### src/rtl/layer_seq.sv
// layer_seq: address/strobe sequencer for one fully connected layer.
// Walks every (neuron, input) pair in neuron-major order, issuing memory
// reads one per cycle, and tags each read so the accumulator strobes and
// the output-buffer write line up with the MAC pipeline latency.
module layer_seq #(
    parameter int N_IN    = 784,
    parameter int N_OUT   = 10,
    parameter int MAC_LAT = 2,
    parameter int IA_W    = 10,
    parameter int WA_W    = 13,
    parameter int NA_W    = 4
) (
    input  logic            clk,
    input  logic            reset,
    input  logic            start,
    output logic            busy,
    output logic            done,
    output logic [IA_W-1:0] in_addr,
    output logic [WA_W-1:0] w_addr,
    output logic [NA_W-1:0] b_addr,
    output logic            issue,
    output logic            acc_sel,
    output logic            acc_en,
    output logic            out_we,
    output logic [NA_W-1:0] out_addr
);

    localparam logic [IA_W-1:0] I_LAST = IA_W'(N_IN - 1);
    localparam logic [NA_W-1:0] N_LAST = NA_W'(N_OUT - 1);

    typedef enum logic [1:0] {IDLE, RUN, DRAIN, DONE} state_t;

    state_t          state_q, state_d;
    logic [IA_W-1:0] i_q, i_d;
    logic [NA_W-1:0] n_q, n_d;
    logic [WA_W-1:0] w_q, w_d;
    logic            issue_q, issue_d;
    logic            busy_q, busy_d;
    logic            done_q, done_d;

    // Tag pipeline: valid, accumulator bias-select, capture, neuron index.
    logic [MAC_LAT-1:0] pv_q;
    logic [MAC_LAT-1:0] ps_q;
    logic [MAC_LAT-1:0] pe_q;
    logic [NA_W-1:0]    pn_q [MAC_LAT];

    logic            out_we_q;
    logic [NA_W-1:0] out_addr_q;

    logic            tag_v, tag_s, tag_e;
    logic            pipe_empty;

    assign tag_v      = issue_q;
    assign tag_s      = issue_q && (i_q == '0);
    assign tag_e      = issue_q && (i_q == I_LAST);
    assign pipe_empty = ~|pv_q;

    // State, counters and issue-side registered outputs.
    always_ff @(posedge clk or negedge reset) begin
        if (!reset) begin
            state_q <= IDLE;
            i_q     <= '0;
            n_q     <= '0;
            w_q     <= '0;
            issue_q <= 1'b0;
            busy_q  <= 1'b0;
            done_q  <= 1'b0;
        end else begin
            state_q <= state_d;
            i_q     <= i_d;
            n_q     <= n_d;
            w_q     <= w_d;
            issue_q <= issue_d;
            busy_q  <= busy_d;
            done_q  <= done_d;
        end
    end

    // Next state; the weight address is a running counter, not n*N_IN+i.
    always_comb begin
        state_d = state_q;
        i_d     = i_q;
        n_d     = n_q;
        w_d     = w_q;
        issue_d = 1'b0;
        busy_d  = busy_q;
        done_d  = 1'b0;
        case (state_q)
            IDLE: begin
                if (start) begin
                    state_d = RUN;
                    i_d     = '0;
                    n_d     = '0;
                    w_d     = '0;
                    issue_d = 1'b1;
                    busy_d  = 1'b1;
                end
            end
            RUN: begin
                issue_d = 1'b1;
                if (i_q == I_LAST) begin
                    if (n_q == N_LAST) begin
                        // Last element is on the bus now; stop issuing.
                        state_d = DRAIN;
                        issue_d = 1'b0;
                        i_d     = '0;
                        n_d     = '0;
                        w_d     = '0;
                    end else begin
                        i_d = '0;
                        n_d = n_q + 1'b1;
                        w_d = w_q + 1'b1;
                    end
                end else begin
                    i_d = i_q + 1'b1;
                    w_d = w_q + 1'b1;
                end
            end
            DRAIN: begin
                // The final write is the only one seen with an empty pipe.
                if (pipe_empty && out_we_q) begin
                    state_d = DONE;
                    busy_d  = 1'b0;
                    done_d  = 1'b1;
                end
            end
            DONE: begin
                state_d = IDLE;
            end
            default: begin
                state_d = IDLE;
                busy_d  = 1'b0;
            end
        endcase
    end

    generate
        for (genvar gi = 0; gi < MAC_LAT; gi++) begin : g_tag
            if (gi == 0) begin : g_head
                // First stage captures the tag of the element issued this cycle.
                always_ff @(posedge clk or negedge reset) begin
                    if (!reset) begin
                        pv_q[gi] <= 1'b0;
                        ps_q[gi] <= 1'b0;
                        pe_q[gi] <= 1'b0;
                        pn_q[gi] <= '0;
                    end else begin
                        pv_q[gi] <= tag_v;
                        ps_q[gi] <= tag_s;
                        pe_q[gi] <= tag_e;
                        pn_q[gi] <= tag_v ? n_q : '0;
                    end
                end
            end else begin : g_body
                // Later stages shift the tag along with the MAC pipeline.
                always_ff @(posedge clk or negedge reset) begin
                    if (!reset) begin
                        pv_q[gi] <= 1'b0;
                        ps_q[gi] <= 1'b0;
                        pe_q[gi] <= 1'b0;
                        pn_q[gi] <= '0;
                    end else begin
                        pv_q[gi] <= pv_q[gi-1];
                        ps_q[gi] <= ps_q[gi-1];
                        pe_q[gi] <= pe_q[gi-1];
                        pn_q[gi] <= pn_q[gi-1];
                    end
                end
            end
        end
    endgenerate

    // Write follows capture by one cycle, when the accumulator result is valid.
    always_ff @(posedge clk or negedge reset) begin
        if (!reset) begin
            out_we_q   <= 1'b0;
            out_addr_q <= '0;
        end else begin
            out_we_q   <= pe_q[MAC_LAT-1];
            out_addr_q <= pe_q[MAC_LAT-1] ? pn_q[MAC_LAT-1] : '0;
        end
    end

    assign busy     = busy_q;
    assign done     = done_q;
    assign issue    = issue_q;
    assign in_addr  = i_q;
    assign w_addr   = w_q;
    assign b_addr   = n_q;
    assign acc_sel  = ps_q[MAC_LAT-1];
    assign acc_en   = pe_q[MAC_LAT-1];
    assign out_we   = out_we_q;
    assign out_addr = out_addr_q;

endmodule

### config.mk
export PLATFORM = ihp-sg13g2
export DESIGN_NAME = layer_seq
export DESIGN_NICKNAME = d
export VERILOG_FILES = /design/src/rtl/layer_seq.sv
export SDC_FILE = /design/constraint.sdc
export NUM_CORES = 1
export LEC_CHECK = 0
export ABC_AREA = 1
export BUFFER_PORTS_ARGS = -buffer_cell sg13g2_buf_4
export CAP_MARGIN = 20
export CORE_ASPECT_RATIO = 1.2
export CORE_MARGIN = 25
export CORE_UTILIZATION = 42
export DETAILED_ROUTE_END_ITERATION = 16
export PLACE_DENSITY = 0.72
export SLEW_MARGIN = 10
export SYNTH_ARGS = -nofsm -noshare
export SYNTH_HDL_FRONTEND = slang
export SYNTH_SLANG_ARGS = --single-unit
### constraint.sdc
create_clock -name clk -period 2.4 [get_ports clk]
set_clock_uncertainty 0.15 [all_clocks]
set_input_delay 0.36 -clock clk [delete_from_list [all_inputs] [get_ports clk]]
set_output_delay 0.36 -clock clk [all_outputs]
set_load 0.02 [all_outputs]
; Word level (Yosys, flattened, before mapping)
; Cells that the tools add are included.
[classes]
n_addsub = 3
n_eq_ne = 9
mux = 27
n_reduce_logical = 13
[ops]
columns = operator, n
row1 = $mux W13, 3
row2 = $pmux W13 S2, 1
row3 = $mux W10, 2
row4 = $mux W4, 5
row5 = $pmux W10 S2, 1
row6 = $add A13 B1 Y13 const B, 1
row7 = $add A10 B1 Y10 const B, 1
row8 = $eq A10 B10 Y1 const B, 1
row9 = $logic_not A10 Y1, 1
row10 = $mux W2, 4
row11 = $ne A2 B2 Y1 const B, 4
row12 = $pmux W2 S4, 1
row13 = $pmux W4 S2, 1
row14 = $mux W1, 7
row15 = $reduce_and A3 Y1, 2
row16 = $add A4 B1 Y4 const B, 1
row17 = $eq A2 B2 Y1 const B, 2
row18 = $eq A4 B4 Y1 const B, 1
row19 = $pmux W1 S2, 2
row20 = $reduce_and A4 Y1, 1
row21 = $reduce_bool A2 Y1, 2
row22 = $logic_and A1 B1 Y1, 3
row23 = $eq A2 B1 Y1 const B, 1
row24 = $logic_not A2 Y1, 1
row25 = 3 further kinds, 3
[word_totals]
register_bits = 51
out_inout_bits = 37

; Depth between registers and ports, before layout
[depth]
ltp_word = 5
depth_mapped = 10
mapped_depth_nobuf = 10

; Worst setup path after synthesis
; Ideal clock, no wire load.
[synth_timing]
kind = in2reg
start = in start
end = reg w_q[12] (netlist: w_addr[12])
setup_ps = 119
t_arrival_ps = 1033
slack_ps = 1098
cell_stages = 8
path_cell_list = o21ai_1 buf_4 nor2b_2 nand3_1 nor3_2 nand2_2 nand2b_2 nor2b_2
[synth_between]
elab_chain_cells = 2
[synth_rtl]
columns = item, line
row1 = "start, declared", 15  ; input logic start,
row2 = $ne A2 B2 Y1 (no line), -
row3 = $reduce_and A2 Y1 (no line), -
row4 = "end signal, assigned", 72  ; w_q <= w_d;
row5 = "end, declared", 36  ; logic [WA_W-1:0] w_q, w_d;
; Every way passes these cells.
; A chain may end at the register's enable or synchronous reset.

; Worst setup path in the final report
[layout_timing]
start = reg state_q[0]
end = reg w_q[12] (netlist: w_addr[12])
[layout_between]
elab_chain_cells = 3
[layout_rtl]
columns = item, line
row1 = "start, declared", 33  ; state_t state_q, state_d;
row2 = "start signal, assigned", 69  ; state_q <= state_d;
row3 = $eq A2 B1 Y1 / $logic_not A2 Y1 (equally long branches), 88  ; case (state_q)
row4 = $reduce_bool A2 Y1 (no line) / $ne A2 B2 Y1 (equally long branches), -
row5 = $reduce_and A2 Y1 (no line), -
; Several ways; a longest one is shown, not always the timed one.

==> results.md <==
* Run status: finished, final reports clean
* Horiz. Die Dim at 137 um
* Number of distinct library cells after synthesis at 25
* Max-Slew Margin vs Limit at 88.8%
* Length of the first detailed-routing pass in iterations at 4
* Yosys warnings at 1
* Hold bufs inserted after CTS at 0
* Wire per inst at 23.0 um
* Pins Over Slew Limit at 0
* Number of diodes at 0
* Total wirelength of the detailed-routed design at 6.29 mm
* Post-synthesis net count at 216
* Power density over the cells at 313 nW/um2
* Number of remaining DRC errors at 0
* Leading cell types by count after synthesis: sg13g2_dfrbpq_1 (51), sg13g2_inv_1 (32), sg13g2_nor2_1 (27), sg13g2_nand2_1 (25), sg13g2_nor3_1 (18)
* FF+latch count, synth at 51
* Vertical die dimension at 155 um
* Pin count of the biggest net entering global routing at 9
* Final Core Density at 52.1%
* Dominant cells by area after synthesis: sg13g2_dfrbpq_1 (65%), sg13g2_nor2_1 (5.1%), sg13g2_nand2_1 (4.7%), sg13g2_inv_1 (4.5%), sg13g2_nor3_1 (4.2%)
* Number of DRC markers after the initial detailed-route iteration at 96
* Buffer type at the clock tree root: sg13g2_buf_4
* Highest achievable clock rate at 0.699 GHz
* Path type of the worst min-delay path: reg -> reg
* Setup repair after global routing missed its margin: no
* Source-to-sink clock delay at the later pin of the worst-skew pair at 0.23 ns
* Critical setup path kind: reg -> reg
* Pins over their fanout limit at 0
* Port Buffer Count at 39
* Tapcell Cnt at 0
* Share of the yosys chip area belonging to registers at 64.9%
* Die area at 21300 um2
* Number of max-capacitance violations reported at 0
* Register clock-pin slew on the reported worst setup and hold paths at 0.05 ns
* Number of endpoints with negative hold slack in the final report at 0
* Final-stage net count at 273
* # IOs at 40
* Final antenna-violating net count at 0
* Aggregate global-route resource usage at 4.29%
* Setup Buffers After CTS at 0
* Total number of vias at 1474
* Startpoint Class: register
* Final Power at 1.45 mW
* Starting Density at 43.4%
* Vias in the first global route at 1559
* Number of cells produced by synthesis at 213
* Peak supply drop at 4.14 mV
* Endpoint kind of the worst setup timing path: register
* Most numerous cell in the Yosys netlist: sg13g2_dfrbpq_1
* Routed via count divided by cell count at 5.40
* Placement row count at 27
* Arr. time, crit path at 1.39 ns
* Post-CTS sizing at 0
* Largest area contributor in the synthesized netlist: sg13g2_dfrbpq_1
* First-pass GRT wire length at 10.1 mm
* Summed negative setup slack over all endpoints at 0 ns
* Clock sink count at 51
* Leakage power total at 292 nW
* Sum of overflow across all layers after global routing at 0
* Min cycle time layout at 1.43 ns
* CP Data Required Time at 2.36 ns
* Largest fanout on the critical path at 8
* Filler cell count at 504
* Hpwl dp at 4.91 mm
* Transition time at the pin with the least slew margin at 0.280 ns
* Top FF cell, synth: sg13g2_dfrbpq_1
* Average cell area after synthesis at 18.1 um2
* Buffers from clock root to sink, at most at 2
* Floorplan core area at 8870 um2
* Cts bufs inserted at 9
* Number of levels in the clock H-tree at 3
* Final setup viols at 0
* Post-synth design cell area at 3850 um2
* Fraction of the cycle the final worst path needs at 59.6%
* Gpl congestion at 0.478
* CTS tree: built
* Growth of design area from synthesis to finish at 19.9%
* Area share of the largest cell type after synthesis at 64.9%
* Initial antenna violation count at 0
* Share of post-route cells with drive strength above 1 at 25.6%
[layer usage]
metal   global-route usage, %  share of wire, %  vias to the layer above  routed length [um]
Metal1                      -                 -                      832                   -
Metal4                      0              0.68                        0                  43
Metal5                      0                 0                        -                   0
Metal2                   11.1                56                      635                3540
Metal3                   6.58                43                        7                2700
[stage by stage]
step,hold slack [ns],std cells,instance area [um2],setup WS (ns)
after floorplan,0.0336,213,3850,1.10
after global placement,0.0341,259,4460,0.858
after detailed placement,0.0342,259,4460,0.813
after CTS,0.0489,273,4620,0.936
after global routing,0.0562,273,4620,0.837
final,0.0488,273,4620,0.970
[power by group]
part / switching, mW / internal [mW]
Combinational: 0.0109 / 0.00327
Clock: 0.173 / 0.144
Sequential: 0 / 1.11
Total: 0.184 / 1.26
[flip-flops by register name, indices dropped and copies added, names as in the netlist, 2 cells and up]
signal    count
in_addr      10
b_addr        4
pn_q          8
w_addr       13
out_addr      4
pv_q          2
state_q       2
[layout by cell type (no fill, tap or decap), types with 3 or more instances in the layout]
| cell type | n |
|---|---|
| sg13g2_nor2_2 | 7 |
| sg13g2_buf_4 | 48 |
| sg13g2_nor2_1 | 27 |
| sg13g2_nor3_1 | 18 |
| sg13g2_nand3_1 | 7 |
| sg13g2_nand2_2 | 5 |
| sg13g2_inv_1 | 37 |
| sg13g2_buf_1 | 8 |
| sg13g2_dfrbpq_1 | 51 |
| sg13g2_o21ai_1 | 4 |
| sg13g2_nand2_1 | 25 |
| sg13g2_nor3_2 | 3 |
| sg13g2_a21oi_1 | 11 |
[area by class of cell]
cell class | count | area (um2) | area share [%]
Clock inverter | 5 | 27.2 | 0.590
Timing Repair Buffer | 47 | 624 | 13.5
Sequential cell | 51 | 2500 | 54.1
Clock buffer | 9 | 131 | 2.83
Multi-Input combinational cell | 125 | 1120 | 24.4
Inverter | 36 | 210 | 4.56
[final timing paths]
check                                  startpoint                     end  slack, ns  cells after the start
max in group asynchronous                   reset   w_addr[2]$_DFFE_PN0P_       1.41                      3
max reg2reg                state_q[0]$_DFFE_PN0P_  w_addr[12]$_DFFE_PN0P_       0.97                      8
max                        state_q[0]$_DFFE_PN0P_  w_addr[12]$_DFFE_PN0P_       0.97                      8
min                             pn_q[5]$_DFF_PN0_       pn_q[1]$_DFF_PN0_       0.05                      0
min reg2reg                     pn_q[5]$_DFF_PN0_       pn_q[1]$_DFF_PN0_       0.05                      0
min in group asynchronous                   reset  w_addr[12]$_DFFE_PN0P_       0.19                      1
[critical path, cell delays in order, from the launching register on]
cell and delay (ns):
sg13g2_dfrbpq_1 0.22, sg13g2_o21ai_1 0.11, sg13g2_buf_1 0.18, sg13g2_nor2b_2 0.08, sg13g2_nand3_1 0.18, sg13g2_nor3_2 0.18, sg13g2_nand2_2 0.09, sg13g2_nand2b_2 0.04
sg13g2_nor2b_2 0.09
[cells by family after synthesis]
kind of cell              after synthesis  synth area share, %
DFF                                    51                 64.9
buffers and inverters                  37                 5.85
xor gates and xnor gates                2                0.754
and+or+nand+nor                       107                 24.6
AOI/OAI and AO/OA                      16                 3.91
(Power assumes the default switching activity.)
